<file path="config.mk">
export PLATFORM = ihp-sg13g2
export DESIGN_NAME = muldiv_unit
export DESIGN_NICKNAME = d
export VERILOG_FILES = /design/src/rtl/muldiv_unit.sv
export SDC_FILE = /design/constraint.sdc
export NUM_CORES = 2
export LEC_CHECK = 0
export BUFFER_PORTS_ARGS = -buffer_cell sg13g2_buf_2
export CAP_MARGIN = 20
export CORE_UTILIZATION = 49
export DETAILED_ROUTE_END_ITERATION = 12
export PLACE_DENSITY_LB_ADDON = 0.15
export SYNTH_ARGS = -nofsm -noshare
export SYNTH_HDL_FRONTEND = slang
export SYNTH_SLANG_ARGS = --single-unit
</file>
<file path="constraint.sdc">
create_clock -name Clk -period 3.8 [get_ports Clk]
set_input_delay 0.19 -clock Clk [delete_from_list [all_inputs] [get_ports Clk]]
set_output_delay 0.19 -clock Clk [all_outputs]
set_load 0.05 [all_outputs]
</file>
<file path="src/rtl/muldiv_unit.sv">
// Iterative RV64M multiply/divide unit: one shift-add or restoring-divide step per cycle,
// operands reduced to magnitudes at accept and the result sign restored when the op completes.
module muldiv_unit #(
  parameter int XLEN = 64
) (
  input  logic            Clk,
  input  logic            Reset,
  input  logic            Start,
  input  logic [2:0]      Func3,
  input  logic [XLEN-1:0] A,
  input  logic [XLEN-1:0] B,
  output logic            Busy,
  output logic            Done,
  output logic [XLEN-1:0] Result,
  output logic            DivByZero
);

  typedef enum logic [1:0] {IDLE, CALC, DONE} state_t;

  state_t            state_q, state_d;
  logic [5:0]        count_q, count_d;
  logic [2:0]        op_q, op_d;
  logic [XLEN-1:0]   a_q, a_d;
  logic [XLEN-1:0]   b_q, b_d;
  logic [2*XLEN-1:0] acc_q, acc_d;
  logic              neg_q, neg_d;
  logic              a_neg_q, a_neg_d;
  logic              b_zero_q, b_zero_d;
  logic              busy_q, busy_d;
  logic              done_q, done_d;
  logic              dbz_q, dbz_d;
  logic [XLEN-1:0]   result_q, result_d;

  logic              a_signed, b_signed, a_neg_in, b_neg_in;
  logic [XLEN-1:0]   a_mag_in, b_mag_in;
  logic [XLEN:0]     mul_sum, rem_sh;
  logic              q_bit;
  logic [XLEN-1:0]   rem_new, quo_fix, rem_fix;
  logic [2*XLEN-1:0] step, prod_fix;

  // Datapath: acc holds {partial product high, multiplier} or {remainder, dividend/quotient}.
  always_comb begin
    a_signed = (Func3 == 3'b001) || (Func3 == 3'b010) || (Func3 == 3'b100) || (Func3 == 3'b110);
    b_signed = (Func3 == 3'b001) || (Func3 == 3'b100) || (Func3 == 3'b110);
    a_neg_in = a_signed & A[XLEN-1];
    b_neg_in = b_signed & B[XLEN-1];
    a_mag_in = a_neg_in ? -A : A;
    b_mag_in = b_neg_in ? -B : B;

    mul_sum  = {1'b0, acc_q[2*XLEN-1:XLEN]} + (acc_q[0] ? {1'b0, b_q} : {(XLEN+1){1'b0}});
    rem_sh   = {acc_q[2*XLEN-1:XLEN], acc_q[XLEN-1]};
    q_bit    = rem_sh >= {1'b0, b_q};
    // When the trial subtraction succeeds the difference is below the divisor, so 64 bits suffice.
    rem_new  = q_bit ? (rem_sh[XLEN-1:0] - b_q) : rem_sh[XLEN-1:0];
    step     = op_q[2] ? {rem_new, acc_q[XLEN-2:0], q_bit}
                       : {mul_sum, acc_q[XLEN-1:1]};

    prod_fix = neg_q ? -step : step;
    quo_fix  = neg_q ? -step[XLEN-1:0] : step[XLEN-1:0];
    rem_fix  = a_neg_q ? -step[2*XLEN-1:XLEN] : step[2*XLEN-1:XLEN];
  end

  always_comb begin
    state_d  = state_q;
    count_d  = count_q;
    op_d     = op_q;
    a_d      = a_q;
    b_d      = b_q;
    acc_d    = acc_q;
    neg_d    = neg_q;
    a_neg_d  = a_neg_q;
    b_zero_d = b_zero_q;
    busy_d   = busy_q;
    done_d   = 1'b0;
    dbz_d    = dbz_q;
    result_d = result_q;
    unique case (state_q)
      IDLE: begin
        if (Start) begin
          state_d  = CALC;
          count_d  = 6'd0;
          op_d     = Func3;
          a_d      = A;
          b_d      = b_mag_in;
          acc_d    = {{XLEN{1'b0}}, a_mag_in};
          neg_d    = a_neg_in ^ b_neg_in;
          a_neg_d  = a_neg_in;
          b_zero_d = (B == '0);
          busy_d   = 1'b1;
        end
      end
      CALC: begin
        acc_d   = step;
        count_d = count_q + 6'd1;
        if (count_q == 6'd63) begin
          state_d = DONE;
          done_d  = 1'b1;
          dbz_d   = op_q[2] & b_zero_q;
          unique case (op_q)
            3'b000:                 result_d = prod_fix[XLEN-1:0];
            3'b001, 3'b010, 3'b011: result_d = prod_fix[2*XLEN-1:XLEN];
            3'b100, 3'b101:         result_d = b_zero_q ? {XLEN{1'b1}} : quo_fix;
            default:                result_d = b_zero_q ? a_q : rem_fix;
          endcase
        end
      end
      DONE: begin
        state_d = IDLE;
        busy_d  = 1'b0;
      end
      default: begin
        state_d = IDLE;
        busy_d  = 1'b0;
      end
    endcase
  end

  always_ff @(posedge Clk) begin
    if (Reset) begin
      state_q  <= IDLE;
      count_q  <= 6'd0;
      op_q     <= 3'b000;
      a_q      <= '0;
      b_q      <= '0;
      acc_q    <= '0;
      neg_q    <= 1'b0;
      a_neg_q  <= 1'b0;
      b_zero_q <= 1'b0;
      busy_q   <= 1'b0;
      done_q   <= 1'b0;
      dbz_q    <= 1'b0;
      result_q <= '0;
    end else begin
      state_q  <= state_d;
      count_q  <= count_d;
      op_q     <= op_d;
      a_q      <= a_d;
      b_q      <= b_d;
      acc_q    <= acc_d;
      neg_q    <= neg_d;
      a_neg_q  <= a_neg_d;
      b_zero_q <= b_zero_d;
      busy_q   <= busy_d;
      done_q   <= done_d;
      dbz_q    <= dbz_d;
      result_q <= result_d;
    end
  end

  assign Busy      = busy_q;
  assign Done      = done_q;
  assign Result    = result_q;
  assign DivByZero = dbz_q;

endmodule

</file>
==> results.cfg <==
[power_and_ir_drop]
ir_drop_mv = 4.89
leakage_nw = 3920
finalPower_mw = 12.3
p_per_area_nw_per_um2 = 147

[die]
fp.dieW_um = 412
taps = 0
core_um2 = 141000
io_pins = 201
dieArea_um2 = 170000
rows = 99
start_util_pct = 49.4
die_h_um = 412

[clock_tree]
cts_tree = built
cts.path.max_buffers = 3
cts_root_buf = buf_16
clk_pin_slew_ps = 30
cts_buffers = 52
htree_levels = 3
cts_sinks = 337
insertion_delay_ps = 310

[synth]
synth-main-ff-cell = dfrbpq_1
seq_area_frac_synth_pct = 23.7
synthCells = 5949
yosys-top-cells-area = dfrbpq_1, o21ai_1, nor2_1
syn_area_um2 = 69700
syn_avg_cell_area_um2 = 11.7
yosysTopAreaCell = dfrbpq_1
synth_seq_cells = 337
yosysWarnings = 1
yosysTopAreaCellShare_pct = 23.7
yosysUniqueCellTypes = 34

[sta]
setup_tns_ps = -3080
drv_fanout = 0
slew_viol_final = 0
fin_crit_sh_pct = 104
timing.hold.ws_ps = 84.3
max_freq_mhz = 253
period_minus_slack_ps = 3960
setup_viol = 39
hold_viol = 0
tightest_slew_ps = 880
slew_headroom_pct = 64.9
rsz0062_at_grt = yes
worst_slack_ps = -156
fin_worst_skew_ps = 19.1

[grt]
grt_overflow_total = 0
antenna_found_initial = 1
grt_pass1_vias = 43900
grt_util_all_layers_pct = 15.8
grt_max_degree = 9
grt_pass1_wl_mm = 314

[detailed_routing]
finalWirelength_mm = 216
drt_iter0_markers = 3593
via_per_inst = 6.31
ant_nets = 0
drc_errors = 0
firstDrtPassIters = 6
vias = 46100
wl_per_cell_um = 29.6

[finish]
layout-drive-gt1-share_pct = 9.80
diodes = 0
final_area_um2 = 83700
fin_util_pct = 59.4
nets = 7436
stdcell_count = 7307
syn2layout_area_growth_pct = 20.1

[worst_setup_path]
crit_required_ps = 3980
cpMostUsedCell = buf_1
worst_path_largest_cell_delay_ps = 220
end_kind = flip-flop
critPathKind = input pin to flip-flop
crit_fanout = 3
cp_slowest_cell = or4_1
worstSetupStartpointType = input pin
cp.arrival_ps = 4140

[flow_run]
drv_cap = 0

[place]
post-place-cells = 7075
port_buffers = 200
dp_slack_ps = -233
dpl.hpwl_mm = 179
place_area_um2 = 78400
place_congestion = 0.563

[run_status]
violations = setup timing
status = complete, but fails checks

[min_path]
hold_class = input pin to flip-flop
-- Yosys cell counts (24+ instances only) --
cell type / number
mux2_1: 84
xnor2_1: 320
a21o_1: 77
dfrbpq_1: 337
inv_1: 171
a21oi_1: 497
a22oi_1: 154
nand3b_1: 25
nor2b_1: 134
and3_1: 42
nand2b_1: 140
nand2_1: 655
and2_1: 107
buf_2: 135
or4_1: 33
or2_1: 83
buf_4: 38
buf_1: 618
or3_1: 46
nor2_1: 722
a221oi_1: 157
xor2_1: 214
nor4_1: 62
o21ai_1: 585
nand3_1: 168
and4_1: 24
nor3_1: 228
nand4_1: 65
-- path summary, 6_finish.rpt --
check	start	depth (start not counted)	endpoint	slack [ps]
max	B[0]	43	b_q[22]	-160
max reg2reg	acc_q[104]	29	Result[34]	-130
min reg2reg	a_q[18]	2	a_q[18]	300
min	A[10]	3	a_q[10]	80
-- sequential cells by signal, indices dropped and copies added (netlist names) --
signal / count
DivByZero: 1
neg_q: 1
count_q: 6
b_q: 64
Result: 64
a_q: 64
acc_q: 128
op_q: 3
state_q: 2
Busy: 1
b_zero_q: 1
Done: 1
a_neg_q: 1
-- kinds of logic after synthesis --
| kind of cell | synth area share (%) |
|---|---|
| buffers and inverters | 10.6 |
| multiplexers | 2.19 |
| AND/OR/NAND/NOR | 31.2 |
| flip-flops | 23.7 |
| XOR/XNOR | 11.1 |
| AO/OA/AOI/OAI | 21.2 |
| other | 0.0104 |
-- area by class of cell --
cell class,instances,area [um2]
clock buffers,58,2630
clock inverters,1,5.44
fillers,8309,57300
inverters,171,951
multi-input cells,4641,46500
flip-flops and latches,337,16600
tie cells,337,2450
repair buffers,1762,14600
-- worst max-delay path: cells and delay by family --
family          cells  cell delay [ps]
buf+inv            32             2420
xor+xnor            1              130
compound gates      1               80
simple gates        9             1300
-- what timing repair did --
item,CTS,global route
hold endpoints to repair,3,0
setup buffers,31,148
pin swaps,24,223
hold buffers,3,0
resized for setup,20,264
setup endpoints to repair,49,68
-- layer usage --
layer / track usage (%) / wire (um) / vias up
Metal4: 0.977 / 15500 / 56
Metal2: 35.4 / 97300 / 21300
Metal5: 0.175 / 929 / -
Metal3: 27.2 / 102000 / 2070
Metal1: - / - / 22700
-- where the power goes --
group / internal [mW] / switching, mW
clock: 2.22 / 1.27
sequential: 5.04 / 0.126
combinational: 1.43 / 2.18
total: 8.70 / 3.58
-- placed cells by master, fill, tap and decap left out, types with 24 or more instances in the layout --
| master | count |
|---|---|
| a21o_1 | 74 |
| a21oi_1 | 476 |
| a21oi_2 | 24 |
| a221oi_1 | 157 |
| a22oi_1 | 154 |
| and2_1 | 104 |
| and3_1 | 36 |
| buf_1 | 1283 |
| buf_16 | 62 |
| buf_2 | 399 |
| buf_4 | 30 |
| buf_8 | 43 |
| dfrbpq_1 | 314 |
| inv_1 | 167 |
| mux2_1 | 84 |
| nand2_1 | 634 |
| nand2b_1 | 135 |
| nand3_1 | 168 |
| nand3b_1 | 25 |
| nand4_1 | 65 |
| nor2_1 | 696 |
| nor2_2 | 26 |
| nor2b_1 | 125 |
| nor3_1 | 212 |
| nor4_1 | 40 |
| nor4_2 | 30 |
| o21ai_1 | 585 |
| or2_1 | 82 |
| or3_1 | 46 |
| or4_1 | 33 |
| tiehi | 337 |
| xnor2_1 | 320 |
| xor2_1 | 214 |
Note: power is estimated with default switching activity, not from simulation.
